## src/rtl/systolic_mem_seq.sv

```systemverilog
// systolic_mem_seq: sequences BRAM read/write addresses and operand steering
// for the systolic array in AS (stream, drain, save) and SA (preload weights,
// stream, delayed write-back) modes. Addresses are decoded from the registered
// state/beat/line counters, so they hold naturally while the sequencer is stalled.
module systolic_mem_seq #(
  parameter int DW       = 64,
  parameter int AW       = 32,
  parameter int LANES    = 4,
  parameter int PIPE_LAT = 4,
  parameter int SIZE_W   = 11
) (
  input  logic              clk,
  input  logic              rst,
  input  logic              start,
  input  logic              mode,
  input  logic              en,
  input  logic [SIZE_W-1:0] cfg_size,
  input  logic [AW-1:0]     cfg_base_left,
  input  logic [AW-1:0]     cfg_base_right,
  input  logic [AW-1:0]     cfg_base_add,
  input  logic [AW-1:0]     cfg_base_save,
  input  logic [AW-1:0]     cfg_step,
  input  logic [AW-1:0]     cfg_stride_left,
  input  logic [AW-1:0]     cfg_stride_right,
  output logic [AW-1:0]     rd_addr_left,
  output logic [AW-1:0]     rd_addr_right,
  output logic [AW-1:0]     rd_addr_add,
  output logic [AW-1:0]     wr_addr_save,
  output logic              wr_en_save,
  input  logic [DW-1:0]     rd_data_left,
  input  logic [DW-1:0]     rd_data_right,
  input  logic [DW-1:0]     rd_data_add,
  output logic [DW-1:0]     data_left,
  output logic [DW-1:0]     data_right,
  output logic [DW-1:0]     data_adder,
  output logic              busy,
  output logic              done,
  output logic              sys_mode,
  output logic              sys_calc,
  output logic              tsel,
  output logic              tsel_rst
);

  localparam int B_W = $clog2(LANES);
  // Line counter must reach N+PIPE_LAT-1 for the largest N.
  localparam int L_W = $clog2((2 ** SIZE_W) + PIPE_LAT);
  localparam logic [B_W-1:0] B_LAST = B_W'(LANES - 1);
  localparam logic [B_W-1:0] B_ONE  = B_W'(1);
  localparam logic [L_W-1:0] L_ONE  = L_W'(1);
  localparam logic [L_W-1:0] L_PIPE = L_W'(PIPE_LAT);

  typedef enum logic [2:0] {
    IDLE, AS_CALC, AS_DRAIN, AS_SAVE, SA_LOAD, SA_CALC, FINISH
  } state_e;

  typedef struct packed {
    logic              mode;
    logic [SIZE_W-1:0] size;
    logic [AW-1:0]     base_left;
    logic [AW-1:0]     base_right;
    logic [AW-1:0]     base_add;
    logic [AW-1:0]     base_save;
    logic [AW-1:0]     step;
    logic [AW-1:0]     stride_left;
    logic [AW-1:0]     stride_right;
  } cfg_t;

  state_e         state_q, state_d;
  logic [B_W-1:0] b_q, b_d;
  logic [L_W-1:0] l_q, l_d;
  cfg_t           cfg_q, cfg_d;
  logic           busy_q, busy_d;
  logic           done_q, done_d;
  logic           tsel_q, tsel_d;
  logic           tsel_rst_q, tsel_rst_d;

  logic [L_W-1:0] size_l;
  logic [L_W-1:0] k_line;

  assign size_l = L_W'(cfg_q.size);
  // Write-back line index in SA_CALC; only meaningful once l >= PIPE_LAT.
  assign k_line = l_q - L_PIPE;

  // base + line*step + beat*stride, all modulo 2^AW.
  function automatic logic [AW-1:0] addr_calc(input logic [AW-1:0]  base,
                                              input logic [L_W-1:0] line,
                                              input logic [AW-1:0]  step,
                                              input logic [B_W-1:0] beat,
                                              input logic [AW-1:0]  stride);
    return base + AW'(line) * step + AW'(beat) * stride;
  endfunction

  // Next-state logic: command acceptance, beat/line counters, mode FSM, tsel.
  always_comb begin
    state_d    = state_q;
    b_d        = b_q;
    l_d        = l_q;
    cfg_d      = cfg_q;
    tsel_d     = tsel_q;
    tsel_rst_d = 1'b0;
    case (state_q)
      IDLE: begin
        if (start) begin
          cfg_d.mode         = mode;
          cfg_d.size         = cfg_size;
          cfg_d.base_left    = cfg_base_left;
          cfg_d.base_right   = cfg_base_right;
          cfg_d.base_add     = cfg_base_add;
          cfg_d.base_save    = cfg_base_save;
          cfg_d.step         = cfg_step;
          cfg_d.stride_left  = cfg_stride_left;
          cfg_d.stride_right = cfg_stride_right;
          b_d        = '0;
          l_d        = '0;
          tsel_d     = 1'b1;
          tsel_rst_d = 1'b1;
          if (cfg_size == '0) state_d = FINISH;
          else                state_d = mode ? SA_LOAD : AS_CALC;
        end
      end
      FINISH: begin
        state_d = IDLE;
        b_d     = '0;
        l_d     = '0;
      end
      default: begin
        if (en) begin
          b_d = b_q + B_ONE;
          if (b_q == B_LAST) begin
            tsel_d = ~tsel_q;
            l_d    = l_q + L_ONE;
            case (state_q)
              AS_CALC:  if (l_q == size_l - L_ONE) begin state_d = AS_DRAIN; l_d = '0; end
              AS_DRAIN: if (l_q == L_PIPE - L_ONE) begin state_d = AS_SAVE;  l_d = '0; end
              AS_SAVE:  begin state_d = FINISH;  l_d = '0; end
              SA_LOAD:  begin state_d = SA_CALC; l_d = '0; end
              SA_CALC:  if (l_q == size_l + L_PIPE - L_ONE) begin state_d = FINISH; l_d = '0; end
              default:  ;
            endcase
          end
        end
      end
    endcase
    busy_d = (state_d != IDLE);
    done_d = (state_d == FINISH);
  end

  // State, counters, latched config and registered status outputs.
  always_ff @(posedge clk) begin
    if (rst) begin
      state_q    <= IDLE;
      b_q        <= '0;
      l_q        <= '0;
      cfg_q      <= '0;
      busy_q     <= 1'b0;
      done_q     <= 1'b0;
      tsel_q     <= 1'b1;
      tsel_rst_q <= 1'b0;
    end else begin
      state_q    <= state_d;
      b_q        <= b_d;
      l_q        <= l_d;
      cfg_q      <= cfg_d;
      busy_q     <= busy_d;
      done_q     <= done_d;
      tsel_q     <= tsel_d;
      tsel_rst_q <= tsel_rst_d;
    end
  end

  // Address generation and operand steering decoded from the current state.
  always_comb begin
    rd_addr_left  = '0;
    rd_addr_right = '0;
    rd_addr_add   = '0;
    wr_addr_save  = '0;
    wr_en_save    = 1'b0;
    data_left     = '0;
    data_right    = '0;
    sys_calc      = 1'b0;
    case (state_q)
      AS_CALC: begin
        rd_addr_left  = addr_calc(cfg_q.base_left,  l_q, cfg_q.step, b_q, cfg_q.stride_left);
        rd_addr_right = addr_calc(cfg_q.base_right, l_q, cfg_q.step, b_q, cfg_q.stride_right);
        data_left     = rd_data_left;
        data_right    = rd_data_right;
        sys_calc      = 1'b1;
      end
      AS_DRAIN: sys_calc = 1'b1;
      AS_SAVE: begin
        rd_addr_add  = addr_calc(cfg_q.base_add,  '0, cfg_q.step, b_q, cfg_q.stride_right);
        wr_addr_save = addr_calc(cfg_q.base_save, '0, cfg_q.step, b_q, cfg_q.stride_right);
        wr_en_save   = en;
      end
      SA_LOAD: begin
        // Weights are loaded last lane first.
        rd_addr_right = addr_calc(cfg_q.base_right, '0, cfg_q.step, B_LAST - b_q, cfg_q.stride_right);
        data_right    = rd_data_right;
      end
      SA_CALC: begin
        sys_calc = 1'b1;
        if (l_q < size_l) begin
          rd_addr_left = addr_calc(cfg_q.base_left, l_q, cfg_q.step, b_q, cfg_q.stride_left);
          data_left    = rd_data_left;
        end
        if (l_q >= L_PIPE) begin
          rd_addr_add  = addr_calc(cfg_q.base_add,  k_line, cfg_q.step, b_q, cfg_q.stride_left);
          wr_addr_save = addr_calc(cfg_q.base_save, k_line, cfg_q.step, b_q, cfg_q.stride_left);
          wr_en_save   = en;
        end
      end
      default: ;
    endcase
  end

  assign data_adder = rd_data_add;
  assign busy       = busy_q;
  assign done       = done_q;
  assign sys_mode   = cfg_q.mode;
  assign tsel       = tsel_q;
  assign tsel_rst   = tsel_rst_q;

endmodule

```

## config.mk

```make
export PLATFORM = ihp-sg13g2
export DESIGN_NAME = systolic_mem_seq
export DESIGN_NICKNAME = d
export VERILOG_FILES = /design/src/rtl/systolic_mem_seq.sv
export SDC_FILE = /design/constraint.sdc
export NUM_CORES = 2
export LEC_CHECK = 0
export ABC_AREA = 1
export BUFFER_PORTS_ARGS = -buffer_cell sg13g2_buf_2
export CAP_MARGIN = 20
export CORE_MARGIN = 18
export CORE_UTILIZATION = 38
export CTS_CLUSTER_DIAMETER = 120
export DETAILED_ROUTE_END_ITERATION = 10
export SYNTH_ARGS = -nofsm -noshare
export SYNTH_HDL_FRONTEND = slang
export SYNTH_SLANG_ARGS = --single-unit
```

## constraint.sdc

```tcl
create_clock -name clk -period 12.6 [get_ports clk]
set_input_delay 2.52 -clock clk [delete_from_list [all_inputs] [get_ports clk]]
set_output_delay 2.52 -clock clk [all_outputs]
set_load 0.02 [all_outputs]
```

==> flow_metrics.env <==
export IMPL_netSwitchingFraction=0.483
export IMPL_comb_power_share=0.715
export IMPL_fmax_ghz=0.113
export IMPL_worst_pin_slew_ps=1360
export IMPL_row_count=128
export IMPL_cp_required_ps=10080
export IMPL_wl_per_cell_um=26.6
export IMPL_wl_metal4_um=15700
export IMPL_grt_pass1_wl_um=366000
export IMPL_p_per_area_nw_per_um2=78.7
export IMPL_peakVddDrop_mv=9.04
export IMPL_n_antenna_cell=0
export IMPL_via_count=55484
export IMPL_synth_ff_type="dfrbpq_1"
export IMPL_nNetsFinal=9847
export IMPL_cts_tree="done"
export IMPL_end_kind="output pin"
export IMPL_synth_seq_cells=257
export IMPL_wl_metal3_um=109000
export IMPL_status="complete, no violations"
export IMPL_crit_type="flop to output pin"
export IMPL_drive_gt1_frac=0.0970
export IMPL_first_iter_violations=3482
export IMPL_yosysSeqAreaShare=0.140
export IMPL_critPathArrivalTime_ps=6310
export IMPL_antenna_found_initial=1
export IMPL_grtUsageTotal=0.113
export IMPL_pre_cts_ws_ps=4160
export IMPL_core_area_um2=235000
export IMPL_rsz0062_at_grt="false"
export IMPL_maxSlewViolCount=0
export IMPL_syn_area_per_cell_um2=10.3
export IMPL_clkTransAtPathRegs_ps=30
export IMPL_drv_fanout=0
export IMPL_fillers=15714
export IMPL_switching_power_mw=3.70
export IMPL_setup_viol=0
export IMPL_grt_pass1_vias=52068
export IMPL_ys_warn_count=1
export IMPL_final_common_cell="nand2_1"
export IMPL_p_leak_nw=8930
export IMPL_p_int_mw=3.95
export IMPL_cts_sinks=257
export IMPL_pwr_share_seq=0.161
export IMPL_die_w_um=523
export IMPL_fin_setup_tns_ps=0
export IMPL_dpl_hpwl_um=219000
export IMPL_maxSlewHeadroom=0.457
export IMPL_worstSetupStartpointType="flop"
export IMPL_postLayoutCoreUtil=0.414
export IMPL_ctsHoldBuffers=0
export IMPL_seqCellArea_um2=12600
export IMPL_io_pins=759
export IMPL_cts_setup_buffers=0
export IMPL_drv_cap=0
export IMPL_finalClockSkew_ps=7.61
export IMPL_die_y_um=523
export IMPL_yosys_cell_types_count=37
export IMPL_wirelength_um=251000
export IMPL_first_pass_iters=5
export IMPL_pwr_share_clk=0.124
export IMPL_wl_metal2_um=125000
export IMPL_grt_overflow_total=0
export IMPL_cts_root_buf="buf_16"
export IMPL_syn2layout_area_growth_pct=8.05
export IMPL_period_share=0.701
export IMPL_clock_path_buffers=3
export IMPL_placedCellCount=9368
export IMPL_cp_slowest_stage_delay_ps=350
export IMPL_dieArea_um2=273000
export IMPL_via_per_inst=5.89
export IMPL_whs_ps=294
export IMPL_initial_utilization=0.383
export IMPL_final_cell_mix="nand2_1 (1,588), inv_1 (1,023), xnor2_1 (788)"
export IMPL_ant_nets=0
export IMPL_hp_class="flop to flop"
export IMPL_cpMaxStageDelayCell="o21ai_1"
export IMPL_final_instance_count_excl_fill=9425
export IMPL_ff2ff_setup_slack_ps=9290
export IMPL_clk_latency_ps=300
export IMPL_synthesis_area_um2=90000
export IMPL_nWellTaps=0
export IMPL_drt_drc_violations_left=0
export IMPL_min_period_ps=8830
export IMPL_gp_congestion=0.561
export IMPL_grt_max_degree=9
export IMPL_portBuffers=630
export IMPL_final_hold_violation_count=0
export IMPL_fin_ws_ps=3770
export IMPL_cts_resized=0
export IMPL_path_common_cell="nand2_2"
export IMPL_htreeDepth=3
export IMPL_cts_buffers=45
export IMPL_syn_instance_count=8714
export IMPL_crit_fanout=8
export IMPL_multiInputGateArea_um2=66600
-- power by group through the flow --
stage / clock [mW] / combinational (mW) / sequential [mW]
after CTS: 0.944 / 5.44 / 1.23
after floorplan: 0 / 4.54 / 1.21
final: 0.948 / 5.47 / 1.23
after global routing: 0.981 / 6.06 / 1.24
after global placement: 0 / 5.28 / 1.24
after detailed placement: 0 / 5.41 / 1.24
-- routing by layer --
metal / up-vias / track usage / part of all wire
Metal1: 28481 / - / -
Metal2: 25189 / 0.275 / 0.50
Metal3: 1790 / 0.181 / 0.44
Metal4: 24 / 0.00504 / 0.063
Metal5: - / 0.000284 / 0.0015
-- Yosys cell counts (13+ instances only) --
cell type     n  area share
buf_2        74      0.0075
nand2_1    1588        0.13
nand3b_1     37      0.0052
buf_1       414       0.033
xnor2_1     788        0.13
nor2_1      787       0.063
buf_4        41      0.0066
nand2_2     158       0.019
dfrbpq_1    257        0.14
buf_8        25      0.0065
a22oi_1     105       0.013
inv_1      1021       0.062
a21oi_2      20      0.0032
a21oi_1     746       0.075
nand4_1      13      0.0016
nor2b_1     338       0.034
and2_1      170       0.017
a21o_1      134       0.019
xor2_1      554       0.089
nor3_1       34      0.0034
nand3_1     411       0.041
nor2_2       19      0.0023
o21ai_1     658       0.066
or2_1        30      0.0030
nand2b_1    236       0.024
-- final timing paths --
check             startpoint                to  depth (start not counted)
setup / recovery      l_q[2]  wr_addr_save[30]                         55
hold / removal      sys_mode          sys_mode                          2
setup reg to reg      l_q[2]            l_q[4]                         16
hold reg to reg     sys_mode          sys_mode                          2
-- worst max-delay path, delay by kind of cell (launching register included) --
family | cells | cell delay (ps)
and+or+nand+nor | 43 | 3880
buffers and inverters | 7 | 1000
AOI/OAI and AO/OA | 2 | 480
xor gates and xnor gates | 3 | 370
DFF | 1 | 280
-- final cells by class --
class | instances | share of cell area
Clock inverter | 4 | 0.000336
Sequential cell | 257 | 0.129
Clock buffer | 53 | 0.0247
Timing Repair Buffer | 959 | 0.0833
Inverter | 1035 | 0.0584
Multi-Input combinational cell | 6860 | 0.685
Tie cell | 257 | 0.0192
-- cells by family after synthesis --
family,share of synthesized area
buffers and inverters,0.120
other,0.0000806
XOR/XNOR,0.216
AND/OR/NAND/NOR,0.347
AO/OA/AOI/OAI,0.176
flip-flops,0.140
-- registers in the layout (all words and copies together) (netlist names) --
name,cells
l_q,12
state_q,3
busy,1
done,1
tsel,1
b_q,2
cfg_q,235
tsel_rst,1
sys_mode,1
-- through the flow --
| step | cell area, um^2 | total power, mW |
|---|---|---|
| 6_report | 97300 | 7.65 |
| 5_1_grt | 97300 | 8.28 |
| 4_1_cts | 97300 | 7.61 |
| 3_5_place_dp | 94900 | 6.65 |
| 3_3_place_gp | 94900 | 6.52 |
| 2_1_floorplan | 91900 | 5.75 |
Note: power is estimated with default switching activity, not from simulation.
